### src/rtl/cfu_cmd_issuer_pkg.sv
// Shared types and constants for the CFU command issuer.
// Optional response watchdog is enabled by defining CFU_ISSUER_TIMEOUT_EN.
package cfu_issuer_pkg;

    localparam int FUNC_ID_W = 10;
    localparam int DATA_W    = 32;

    localparam logic [31:0] TIMEOUT_DATA = 32'hDEADBEEF;

    typedef enum logic [1:0] {
        IDLE  = 2'd0,
        ISSUE = 2'd1,
        WAIT  = 2'd2
    } state_t;

    typedef struct packed {
        logic [FUNC_ID_W-1:0] function_id;
        logic [DATA_W-1:0]    inputs_0;
        logic [DATA_W-1:0]    inputs_1;
    } cmd_entry_t;

endpackage

### src/rtl/cfu_cmd_issuer_if.sv
// CPU<->CFU cmd/rsp channel; master is the issuer, slave is the CFU.
interface cfu_cmd_issuer_if;
    import cfu_issuer_pkg::*;

    logic                 cmd_valid;
    logic                 cmd_ready;
    logic [FUNC_ID_W-1:0] cmd_payload_function_id;
    logic [DATA_W-1:0]    cmd_payload_inputs_0;
    logic [DATA_W-1:0]    cmd_payload_inputs_1;
    logic                 rsp_valid;
    logic                 rsp_ready;
    logic [DATA_W-1:0]    rsp_payload_outputs_0;

    modport master (
        output cmd_valid, cmd_payload_function_id, cmd_payload_inputs_0, cmd_payload_inputs_1,
        input  cmd_ready,
        input  rsp_valid, rsp_payload_outputs_0,
        output rsp_ready
    );

    modport slave (
        input  cmd_valid, cmd_payload_function_id, cmd_payload_inputs_0, cmd_payload_inputs_1,
        output cmd_ready,
        output rsp_valid, rsp_payload_outputs_0,
        input  rsp_ready
    );

endinterface

### src/rtl/cfu_sync_fifo.sv
// Show-ahead synchronous FIFO with count-based full/empty flags.
module cfu_sync_fifo #(
    parameter int WIDTH = 32,
    parameter int DEPTH = 4
) (
    input  logic             clk,
    input  logic             reset_n,
    input  logic             push,
    input  logic [WIDTH-1:0] din,
    input  logic             pop,
    output logic [WIDTH-1:0] dout,
    output logic             full,
    output logic             empty
);
    localparam int AW = $clog2(DEPTH);
    localparam int CW = AW + 1;

    if (DEPTH < 2 || (DEPTH & (DEPTH - 1)) != 0) begin : g_bad_depth
        $error("cfu_sync_fifo: DEPTH must be a power of two >= 2");
    end

    logic [WIDTH-1:0] mem_r [DEPTH];
    logic [AW-1:0]    wr_ptr_r;
    logic [AW-1:0]    rd_ptr_r;
    logic [CW-1:0]    count_r;
    logic             push_ok_s;
    logic             pop_ok_s;

    assign full      = (count_r == CW'(DEPTH));
    assign empty     = (count_r == {CW{1'b0}});
    assign push_ok_s = push && !full;
    assign pop_ok_s  = pop && !empty;
    assign dout      = mem_r[rd_ptr_r];

    // Storage, pointers and occupancy count.
    always_ff @(posedge clk or negedge reset_n) begin
        if (!reset_n) begin
            for (int i = 0; i < DEPTH; i++) begin
                mem_r[i] <= {WIDTH{1'b0}};
            end
            wr_ptr_r <= {AW{1'b0}};
            rd_ptr_r <= {AW{1'b0}};
            count_r  <= {CW{1'b0}};
        end else begin
            if (push_ok_s) begin
                mem_r[wr_ptr_r] <= din;
                wr_ptr_r        <= wr_ptr_r + AW'(1);
            end
            if (pop_ok_s) begin
                rd_ptr_r <= rd_ptr_r + AW'(1);
            end
            case ({push_ok_s, pop_ok_s})
                2'b10:   count_r <= count_r + CW'(1);
                2'b01:   count_r <= count_r - CW'(1);
                default: count_r <= count_r;
            endcase
        end
    end

endmodule

### src/rtl/cfu_cmd_issuer.sv
// Buffers host commands, issues them one at a time to a CFU and queues results.
// Define CFU_ISSUER_TIMEOUT_EN to add a response watchdog and an error flag per result.
module cfu_cmd_issuer
    import cfu_issuer_pkg::*;
#(
    parameter int CMD_DEPTH = 4,
    parameter int RSP_DEPTH = 4,
    parameter int TIMEOUT   = 255
) (
    input  logic                 clk,
    input  logic                 reset_n,
    input  logic                 req_valid,
    output logic                 req_ready,
    input  logic [FUNC_ID_W-1:0] req_function_id,
    input  logic [DATA_W-1:0]    req_inputs_0,
    input  logic [DATA_W-1:0]    req_inputs_1,
    output logic                 res_valid,
    input  logic                 res_ready,
    output logic [DATA_W-1:0]    res_data,
    output logic                 res_error,
    cfu_cmd_issuer_if.master     cfu,
    output logic                 busy,
    output logic [15:0]          issued_count
);
    if (TIMEOUT < 1) begin : g_bad_timeout
        $error("cfu_cmd_issuer: TIMEOUT must be >= 1");
    end

`ifdef CFU_ISSUER_TIMEOUT_EN
    localparam int RSP_W = DATA_W + 1;
    localparam int TO_W  = ($clog2(TIMEOUT + 1) > 8) ? $clog2(TIMEOUT + 1) : 8;
    logic [TO_W-1:0] to_cnt_r;
`else
    localparam int RSP_W = DATA_W;
`endif

    state_t           state_r;
    state_t           state_nxt_s;
    cmd_entry_t       cmd_head_s;
    logic             cmd_full_s;
    logic             cmd_empty_s;
    logic             cmd_pop_s;
    logic             rsp_full_s;
    logic             rsp_empty_s;
    logic             rsp_push_s;
    logic [RSP_W-1:0] rsp_din_s;
    logic [RSP_W-1:0] rsp_dout_s;

    cfu_sync_fifo #(.WIDTH($bits(cmd_entry_t)), .DEPTH(CMD_DEPTH)) u_cmd_fifo (
        .clk     (clk),
        .reset_n (reset_n),
        .push    (req_valid),
        .din     ({req_function_id, req_inputs_0, req_inputs_1}),
        .pop     (cmd_pop_s),
        .dout    (cmd_head_s),
        .full    (cmd_full_s),
        .empty   (cmd_empty_s)
    );

    cfu_sync_fifo #(.WIDTH(RSP_W), .DEPTH(RSP_DEPTH)) u_rsp_fifo (
        .clk     (clk),
        .reset_n (reset_n),
        .push    (rsp_push_s),
        .din     (rsp_din_s),
        .pop     (res_ready),
        .dout    (rsp_dout_s),
        .full    (rsp_full_s),
        .empty   (rsp_empty_s)
    );

    assign req_ready = !cmd_full_s;
    assign res_valid = !rsp_empty_s;
    assign res_data  = rsp_dout_s[DATA_W-1:0];
`ifdef CFU_ISSUER_TIMEOUT_EN
    assign res_error = rsp_dout_s[DATA_W];
`else
    assign res_error = 1'b0;
`endif

    assign cfu.cmd_payload_function_id = cmd_head_s.function_id;
    assign cfu.cmd_payload_inputs_0    = cmd_head_s.inputs_0;
    assign cfu.cmd_payload_inputs_1    = cmd_head_s.inputs_1;
    // The CFU loops cmd_valid/rsp_ready back combinationally, so both decode from state only.
    assign cfu.cmd_valid = (state_r == ISSUE);
    assign cfu.rsp_ready = (state_r == ISSUE) || (state_r == WAIT);
    assign busy          = (state_r != IDLE);

    // Next-state decode, cmd pop and rsp push.
    always_comb begin
        state_nxt_s = state_r;
        cmd_pop_s   = 1'b0;
        rsp_push_s  = 1'b0;
        rsp_din_s   = RSP_W'(cfu.rsp_payload_outputs_0);
        case (state_r)
            IDLE: begin
                // Entering ISSUE only with a free rsp slot reserves it for this command.
                if (!cmd_empty_s && !rsp_full_s) begin
                    state_nxt_s = ISSUE;
                end else begin
                    state_nxt_s = IDLE;
                end
            end
            ISSUE: begin
                if (cfu.cmd_ready) begin
                    cmd_pop_s = 1'b1;
                    if (cfu.rsp_valid) begin
                        rsp_push_s  = 1'b1;
                        state_nxt_s = IDLE;
                    end else begin
                        state_nxt_s = WAIT;
                    end
                end else begin
                    state_nxt_s = ISSUE;
                end
            end
            WAIT: begin
                if (cfu.rsp_valid) begin
                    rsp_push_s  = 1'b1;
                    state_nxt_s = IDLE;
`ifdef CFU_ISSUER_TIMEOUT_EN
                end else if (to_cnt_r == TO_W'(TIMEOUT - 1)) begin
                    rsp_push_s  = 1'b1;
                    rsp_din_s   = {1'b1, TIMEOUT_DATA};
                    state_nxt_s = IDLE;
`endif
                end else begin
                    state_nxt_s = WAIT;
                end
            end
            default: begin
                state_nxt_s = IDLE;
            end
        endcase
    end

    // State register and completed-handshake counter.
    always_ff @(posedge clk or negedge reset_n) begin
        if (!reset_n) begin
            state_r      <= IDLE;
            issued_count <= 16'd0;
        end else begin
            state_r <= state_nxt_s;
            if (cmd_pop_s) begin
                issued_count <= issued_count + 16'd1;
            end
        end
    end

`ifdef CFU_ISSUER_TIMEOUT_EN
    // Watchdog: zero outside WAIT, counts WAIT cycles.
    always_ff @(posedge clk or negedge reset_n) begin
        if (!reset_n) begin
            to_cnt_r <= {TO_W{1'b0}};
        end else if (state_r != WAIT) begin
            to_cnt_r <= {TO_W{1'b0}};
        end else begin
            to_cnt_r <= to_cnt_r + TO_W'(1);
        end
    end
`endif

endmodule
### src/flat_wrapper.sv
// flat-port wrapper written by rule: the top's interface ports become plain ports
module cfu_cmd_issuer_flat import cfu_issuer_pkg::*;
#(
    parameter int CMD_DEPTH = 4,
    parameter int RSP_DEPTH = 4,
    parameter int TIMEOUT   = 255
)
  (clk, reset_n, req_valid, req_ready, req_function_id, req_inputs_0, req_inputs_1, res_valid, res_ready, res_data, res_error, busy, issued_count, cfu_cmd_valid, cfu_cmd_payload_function_id, cfu_cmd_payload_inputs_0, cfu_cmd_payload_inputs_1, cfu_cmd_ready, cfu_rsp_valid, cfu_rsp_payload_outputs_0, cfu_rsp_ready);
  cfu_cmd_issuer_if cfu_i ();
  input  logic clk;
  input  logic reset_n;
  input  logic req_valid;
  output logic req_ready;
  input  logic [FUNC_ID_W-1:0] req_function_id;
  input  logic [DATA_W-1:0] req_inputs_0;
  input  logic [DATA_W-1:0] req_inputs_1;
  output logic res_valid;
  input  logic res_ready;
  output logic [DATA_W-1:0] res_data;
  output logic res_error;
  output logic busy;
  output logic [15:0] issued_count;
  output wire logic [$bits(cfu_i.cmd_valid)-1:0] cfu_cmd_valid;
  output wire logic [$bits(cfu_i.cmd_payload_function_id)-1:0] cfu_cmd_payload_function_id;
  output wire logic [$bits(cfu_i.cmd_payload_inputs_0)-1:0] cfu_cmd_payload_inputs_0;
  output wire logic [$bits(cfu_i.cmd_payload_inputs_1)-1:0] cfu_cmd_payload_inputs_1;
  input wire logic [$bits(cfu_i.cmd_ready)-1:0] cfu_cmd_ready;
  input wire logic [$bits(cfu_i.rsp_valid)-1:0] cfu_rsp_valid;
  input wire logic [$bits(cfu_i.rsp_payload_outputs_0)-1:0] cfu_rsp_payload_outputs_0;
  output wire logic [$bits(cfu_i.rsp_ready)-1:0] cfu_rsp_ready;
  assign cfu_cmd_valid = cfu_i.cmd_valid;
  assign cfu_cmd_payload_function_id = cfu_i.cmd_payload_function_id;
  assign cfu_cmd_payload_inputs_0 = cfu_i.cmd_payload_inputs_0;
  assign cfu_cmd_payload_inputs_1 = cfu_i.cmd_payload_inputs_1;
  assign cfu_i.cmd_ready = cfu_cmd_ready;
  assign cfu_i.rsp_valid = cfu_rsp_valid;
  assign cfu_i.rsp_payload_outputs_0 = cfu_rsp_payload_outputs_0;
  assign cfu_rsp_ready = cfu_i.rsp_ready;
  cfu_cmd_issuer #(.CMD_DEPTH(CMD_DEPTH), .RSP_DEPTH(RSP_DEPTH), .TIMEOUT(TIMEOUT)) u_core (.clk(clk), .reset_n(reset_n), .req_valid(req_valid), .req_ready(req_ready), .req_function_id(req_function_id), .req_inputs_0(req_inputs_0), .req_inputs_1(req_inputs_1), .res_valid(res_valid), .res_ready(res_ready), .res_data(res_data), .res_error(res_error), .cfu(cfu_i), .busy(busy), .issued_count(issued_count));
endmodule
### config.mk
export PLATFORM = ihp-sg13g2
export DESIGN_NAME = cfu_cmd_issuer_flat
export DESIGN_NICKNAME = d
export VERILOG_FILES = /design/src/rtl/cfu_cmd_issuer_pkg.sv /design/src/rtl/cfu_cmd_issuer_if.sv /design/src/rtl/cfu_sync_fifo.sv /design/src/rtl/cfu_cmd_issuer.sv /design/src/flat_wrapper.sv
export SDC_FILE = /design/constraint.sdc
export NUM_CORES = 1
export LEC_CHECK = 0
export ABC_CLOCK_PERIOD_IN_PS = 1200
export BUFFER_PORTS_ARGS = -buffer_cell sg13g2_buf_2
export CAP_MARGIN = 10
export CORE_ASPECT_RATIO = 0.8
export CORE_MARGIN = 22
export CORE_UTILIZATION = 30
export DETAILED_ROUTE_END_ITERATION = 8
export PLACE_DENSITY_LB_ADDON = 0.08
export SYNTH_ARGS = -nofsm -noshare
export SYNTH_HDL_FRONTEND = slang
export SYNTH_SLANG_ARGS = --single-unit
export TNS_END_PERCENT = 30
### constraint.sdc
create_clock -name clk -period 1.2 [get_ports clk]
set_input_delay 0.12 -clock clk [delete_from_list [all_inputs] [get_ports clk]]
set_output_delay 0.12 -clock clk [all_outputs]
set_load 0.05 [all_outputs]
==> results.json, run 1 <==
{
  "outcome": "finished with violations",
  "violations": "max-fanout violations, negative setup slack",
  "placed_area_um2": 40900,
  "die_x_um": 436,
  "routed.top_layer": "Metal4",
  "final_cell_mix": "448 x dfrbpq_1, 426 x mux2_1, 183 x buf_2, 115 x buf_1, 114 x buf_16",
  "cts_sinks": 456,
  "whs_path_depth": 4,
  "leakagePower_uw": 5.05,
  "finalWorstSetupSlack_ns": -0.159,
  "vias_per_cell": 6.48,
  "drive_gt1_frac": 0.284,
  "path_max_fanout": 6,
  "end_kind": "flop",
  "antenna_found_initial": 0,
  "core_area_um2": 122000,
  "routed_wirelength_um": 75000,
  "area_delta_synth_final_pct": 31.9,
  "final_common_cell": "dfrbpq_1",
  "drt_pass1_iterations": 4,
  "grt_pass1_vias": 14000,
  "synth_fp_nets": 1324,
  "clock-root-buffer": "buf_16",
  "final_cells": 1836,
  "maxSlewViolCount": 0,
  "seq_area_frac_synth": 0.605,
  "dr_wl_metal4_um": 42,
  "start_util": 0.304,
  "rsz0062_at_grt": "yes",
  "drt_iter0_markers": 269,
  "slew_headroom": 0.904,
  "worstHoldPathType": "in -> reg",
  "syn_area_um2": 36900,
  "hold_viol": 0,
  "critical_path_required_ns": 1.41,
  "worstSetupPathType": "reg -> reg",
  "place_ws_ns": -0.255,
  "grt_max_degree": 17,
  "cp_data_arrival_time_ns": 1.57,
  "period_needed_ns": 1.36,
  "finClkSkew_ns": 0.0278,
  "grt_pass1_wl_um": 111000,
  "ys_seq_elements": 456,
  "cts.clk_slew.worst_paths_ns": 0.03,
  "clk_latency_ns": 0.35,
  "clock_path_buffers": 3,
  "num-nets-final": 1943,
  "die_h_um": 358,
  "die_area_um2": 156000,
  "yosysWarnings": 1,
  "fmax_ghz": 0.736,
  "dp_hpwl_um": 56900,
  "wl_per_cell_um": 40.9,
  "place.port_buffers": 238,
  "postRouteAntennaNets": 0,
  "setup_tns_ns": -12.85,
  "finalCritPeriodShare": 1.13,
  "critPathLaunchType": "flop",
  "drc": 0,
  "diodes": 0,
  "ff2ff_path_depth": 8,
  "syn_inst": 1212,
  "setup_viol": 207,
  "dp_cells": 1620,
  "ios": 240,
  "overflow": 0,
  "cts_tree": "done",
  "ys.flop_type": "dfrbpq_1",
  "max_slew.worst_pin.slew_ns": 0.240,
  "cap_violations": 0,
  "tapCellCount": 0,
  "cts_buffers": 74,
  "final_area_um2": 48700,
  "vias": 11900,
  "htreeDepth": 4,
  "rows": 82,
  "drv_fanout": 1,
  "gp_congestion": 0.513,
  "yosys.cell_types.count": 34,
  "wl_metal2_um": 36900,
  "track_usage": 0.0629,
  "peakVddDrop_mv": 23.7,
  "wl_metal3_um": 38100,
  "power_density_nw_per_um2": 1590,
  "fin_hold_ws_ns": 0.0973,
  "synth.avg_cell_area_um2": 30.5
}
per-stage QoR:
stage	power, uW	util
floorplan	51100	-
global placement	59000	0.337
detailed placement	59000	0.337
CTS	76500	0.390
global route	80600	0.401
finish	77400	0.401
state kept, by name, summed over array words and instances (netlist names):
| signal | count |
|---|---|
| u_core.u_rsp_fifo.count_r | 3 |
| u_core.u_rsp_fifo.rd_ptr_r | 2 |
| u_core.u_cmd_fifo.rd_ptr_r | 2 |
| u_core.u_cmd_fifo.count_r | 3 |
| u_core.u_rsp_fifo.wr_ptr_r | 2 |
| u_core.issued_count | 16 |
| u_core.u_cmd_fifo.mem_r | 296 |
| u_core.u_cmd_fifo.wr_ptr_r | 2 |
| u_core.u_rsp_fifo.mem_r | 128 |
| u_core.state_r | 2 |
routing by layer:
metal   vias up  global-route usage
Metal1     6234                   -
Metal5        -                   0
Metal2     5642               0.137
Metal3       14               0.116
Metal4        0                   0
cell usage after synthesis, types with 2 or more instances:
library cell | count | area (um^2)
dfrbpq_1 | 456 | 22300
xor2_1 | 7 | 102
nand2_1 | 12 | 87.1
and2_1 | 4 | 36.3
nand3_1 | 9 | 81.6
buf_4 | 20 | 290
nor4_1 | 2 | 21.8
mux2_1 | 426 | 7730
buf_1 | 38 | 276
nand3b_1 | 4 | 50.8
nor2b_1 | 4 | 36.3
buf_2 | 19 | 172
mux4_1 | 106 | 4040
nor3_1 | 2 | 18.1
buf_8 | 17 | 401
xnor2_1 | 17 | 247
a21oi_1 | 12 | 109
inv_1 | 7 | 38.1
o21ai_1 | 3 | 27.2
a21o_1 | 2 | 25.4
nand4_1 | 7 | 76.2
buf_16 | 9 | 408
or2_1 | 4 | 36.3
and3_1 | 2 | 25.4
a221oi_1 | 4 | 58.1
nor3_2 | 2 | 32.7
nor2_1 | 5 | 36.3
nand2b_1 | 5 | 45.4
and4_1 | 2 | 29.0
worst max-delay path, stage by stage (launching register included):
cell      delay [ns]
dfrbpq_2        0.18
nand3b_1        0.13
a221oi_1        0.18
buf_2           0.14
nand3b_1        0.15
buf_8           0.14
buf_2           0.09
buf_8           0.08
mux2_1          0.13
final timing paths:
| check | start | to | slack (ns) |
|---|---|---|---|
| min reg2reg | u_core.issued_count[15] | u_core.issued_count[15] | 0.28 |
| max reg2reg | u_core.state_r[1] | u_core.u_rsp_fifo.mem_r[45] | -0.16 |
| max | u_core.state_r[1] | u_core.u_rsp_fifo.mem_r[45] | -0.16 |
| min | req_valid | u_core.u_cmd_fifo.wr_ptr_r[0] | 0.1 |
| max in group asynchronous | reset_n | u_core.u_cmd_fifo.mem_r[210] | 0.46 |
| min in group asynchronous | reset_n | u_core.u_rsp_fifo.mem_r[80] | 0.26 |
where the power goes:
group          switching [uW]  internal (uW)
Clock                    4830           9800
Combinational           13100          16300
Sequential               2510          30800
Total                   20400          56900
timing repair:
item | CTS | global route
setup buffers | 4 | 22
gates cloned | 0 | 0
gates resized for setup | 163 | 107
endpoints found under the hold margin | 425 | 3
pin swaps | 1 | 5
endpoints found under the setup margin | 247 | 343
hold buffers | 107 | 2
cell type report:
type	count	area, um^2
sequential	456	22400
timing repair buffer	646	9610
tie	1	7.26
clock buffer	81	3670
multi-input combinational	645	13000
fill	6924	72800
inverter	7	38.1
cell families after synthesis:
logic type,Yosys count,synth area share
muxes,532,0.319
buffers and inverters,110,0.0429
xor gates and xnor gates,24,0.00943
AOI/OAI and AO/OA,23,0.00663
and+or+nand+nor,66,0.0175
DFF,456,0.605
other,1,0.000196
Power figures use the tool's default switching activity.
==> run 2: changes to the inputs <==
==> constraint.sdc (replaced) <==
create_clock -name clk -period 1.2 [get_ports clk]
set_input_delay 0.06 -clock clk [delete_from_list [all_inputs] [get_ports clk]]
set_output_delay 0.06 -clock clk [all_outputs]
set_load 0.05 [all_outputs]
==> run 2 against run 1 <==
Effect of this change:
- the run still ends with max-fanout violations, negative setup slack unresolved
- die area unchanged
- clock power barely moved
- routed wire length grew 0.23%
- utilization decreased by 0.17 points
- setup slack improved by 0.053 ns
- clock-buffer cell count did not move
- first-iteration DRC count up 34%
- register-to-register slack better by 0.05 ns
- total power decreased by 0.51%
- sequential share of layout area increased by 0.20 points
- global-route usage about the same
- highest routed layer unchanged
==> results.json, run 2 (synthesis results as in run 1) <==
{
  "cts.clk_slew.worst_paths_ns": 0.02,
  "place.port_buffers": 238,
  "area_delta_synth_final_pct": 31.3,
  "finalWorstSetupSlack_ns": -0.106,
  "drv_fanout": 1,
  "violations": "max-fanout violations, negative setup slack",
  "final_cell_mix": "449 x dfrbpq_1, 426 x mux2_1, 180 x buf_2, 124 x buf_4, 109 x dlygate4sd3_1",
  "start_util": 0.304,
  "tapCellCount": 0,
  "rsz0062_at_grt": "yes",
  "vias_per_cell": 6.51,
  "dp_hpwl_um": 56800,
  "gr-usage-metal4": 0,
  "track_usage": 0.0631,
  "grt.busiest_layer": "Metal2",
  "drt_iter0_markers": 360,
  "combPwrFrac": 0.377,
  "worstSetupPathType": "reg -> reg",
  "final_common_cell": "dfrbpq_1",
  "critPathLaunchType": "flop",
  "regMostFlops": "u_core.u_cmd_fifo.mem_r",
  "maxSlewViolCount": 0,
  "grt_pass1_vias": 14200,
  "cts_buffers": 74,
  "antenna_found_initial": 0,
  "cts_sinks": 456,
  "finalCritPeriodShare": 1.09,
  "htreeDepth": 4,
  "power_density_nw_per_um2": 1590,
  "grt_pass1_wl_um": 111000,
  "crit_chain": "nand3b_1 > a221oi_1 > buf_2 > nand3b_1 > buf_8 > buf_4 > mux2_1",
  "num-nets-final": 1927,
  "metal3_usage": 0.117,
  "clkPwrFrac": 0.190,
  "drive_gt1_frac": 0.292,
  "die_h_um": 358,
  "dp_cells": 1611,
  "die_x_um": 436,
  "max_stage_delay_ns": 0.23,
  "path_max_fanout": 5,
  "seq_power_share": 0.433,
  "power_uw": 77000,
  "grt_max_degree": 17,
  "period_needed_ns": 1.31,
  "gp_congestion": 0.508,
  "vias": 11900,
  "peakVddDrop_mv": 32.1,
  "grtUsagemetal2": 0.136,
  "slowest_stage": "a221oi_1",
  "rows": 82,
  "die_area_um2": 156000,
  "clock-root-buffer": "buf_16",
  "slew_headroom": 0.895,
  "drc": 0,
  "drt_pass1_iterations": 4,
  "worstHoldPathType": "in -> async",
  "cp_data_arrival_time_ns": 1.51,
  "clock_path_buffers": 3,
  "final_cells": 1820,
  "finClkSkew_ns": 0.00772,
  "power_switching_uw": 20400,
  "leakagePower_uw": 5.06,
  "postRouteAntennaNets": 0,
  "end_kind": "flop",
  "cpMostUsedCell": "nand3b_1",
  "switching_share": 0.265,
  "reg.largest.list": "u_core.u_cmd_fifo.mem_r: 296 flops, u_core.u_rsp_fifo.mem_r: 128 flops, u_core.issued_count: 16 flops",
  "fin_hold_ws_ns": 0.0526,
  "place_ws_ns": -0.263,
  "cts_tree": "done",
  "largest_reg_flops": 296,
  "diodes": 0,
  "p_int_uw": 56600,
  "max_slew.worst_pin.slew_ns": 0.264,
  "clk_latency_ns": 0.33,
  "outcome": "finished with violations",
  "critical_path_required_ns": 1.41,
  "routed_wirelength_um": 75200,
  "hold_viol": 0,
  "ios": 240,
  "fmax_ghz": 0.766,
  "cap_violations": 0,
  "core_area_um2": 122000,
  "setup_viol": 176,
  "wl_per_cell_um": 41.3,
  "overflow": 0
}
run 2: cell types whose count changed in the layout (fill, tap and decap cells not counted), moves of 3 or more:
cell    change
buf_1      -28
buf_16     -10
buf_2       -3
buf_4      +12
buf_8      +13
run 2: cell type report:
class	count	area [um^2]
Fill cell	6961	73000
Timing Repair Buffer	630	9410
Inverter	7	38.1
Multi-Input combinational cell	645	13000
Tie cell	1	7.26
Sequential cell	456	22400
Clock buffer	81	3670
run 2: power groups by stage:
stage / Combinational (uW) / Clock (uW) / Sequential (uW)
after floorplan: 18500 / 0 / 32600
after global placement: 25300 / 0 / 33600
after detailed placement: 25400 / 0 / 33500
after CTS: 28800 / 14800 / 33400
after global routing: 30800 / 15400 / 34000
final: 29000 / 14600 / 33300
run 2: critical path, delay by kind of cell, from the launching register on:
kind,cells,cell delay (ns)
AND/OR/NAND/NOR,2,0.26
multiplexers,1,0.14
flip-flops,1,0.18
buffers and inverters,3,0.38
AO/OA/AOI/OAI,1,0.23
run 2: worst paths after layout:
path                       depth (start not counted)               startpoint                             to  slack (ns)
max                                                7        u_core.state_r[1]    u_core.u_rsp_fifo.mem_r[65]       -0.11
min reg2reg                                        1  u_core.issued_count[15]        u_core.issued_count[15]        0.28
max in group asynchronous                          6                  reset_n     u_core.u_rsp_fifo.mem_r[1]        0.47
max reg2reg                                        7        u_core.state_r[1]    u_core.u_rsp_fifo.mem_r[65]       -0.11
min                                                1                  reset_n    u_core.u_rsp_fifo.mem_r[25]        0.05
min in group clk                                   4                req_valid  u_core.u_cmd_fifo.wr_ptr_r[0]        0.06
run 2: timing repair:
action,CTS,global route
gates cloned,0,0
pin swaps,1,3
resized for setup,183,54
setup endpoints to repair,247,352
endpoints found under the hold margin,430,0
hold buffers,109,0
setup buffers,8,13
run 2: layer usage:
metal,vias to the layer above,wire [um]
Metal1,6200,-
Metal2,5632,37000
Metal3,21,38100
Metal4,0,122
Metal5,-,0
run 2: metrics by stage:
step	cell area [um^2]	setup TNS, ns	util
finish	48500	-10.51	0.399
CTS	48000	-20.08	0.395
global placement	41100	-13.46	0.338
global route	48500	-36.10	0.399
detailed placement	41100	-15.41	0.338
floorplan	36900	-1.73	-
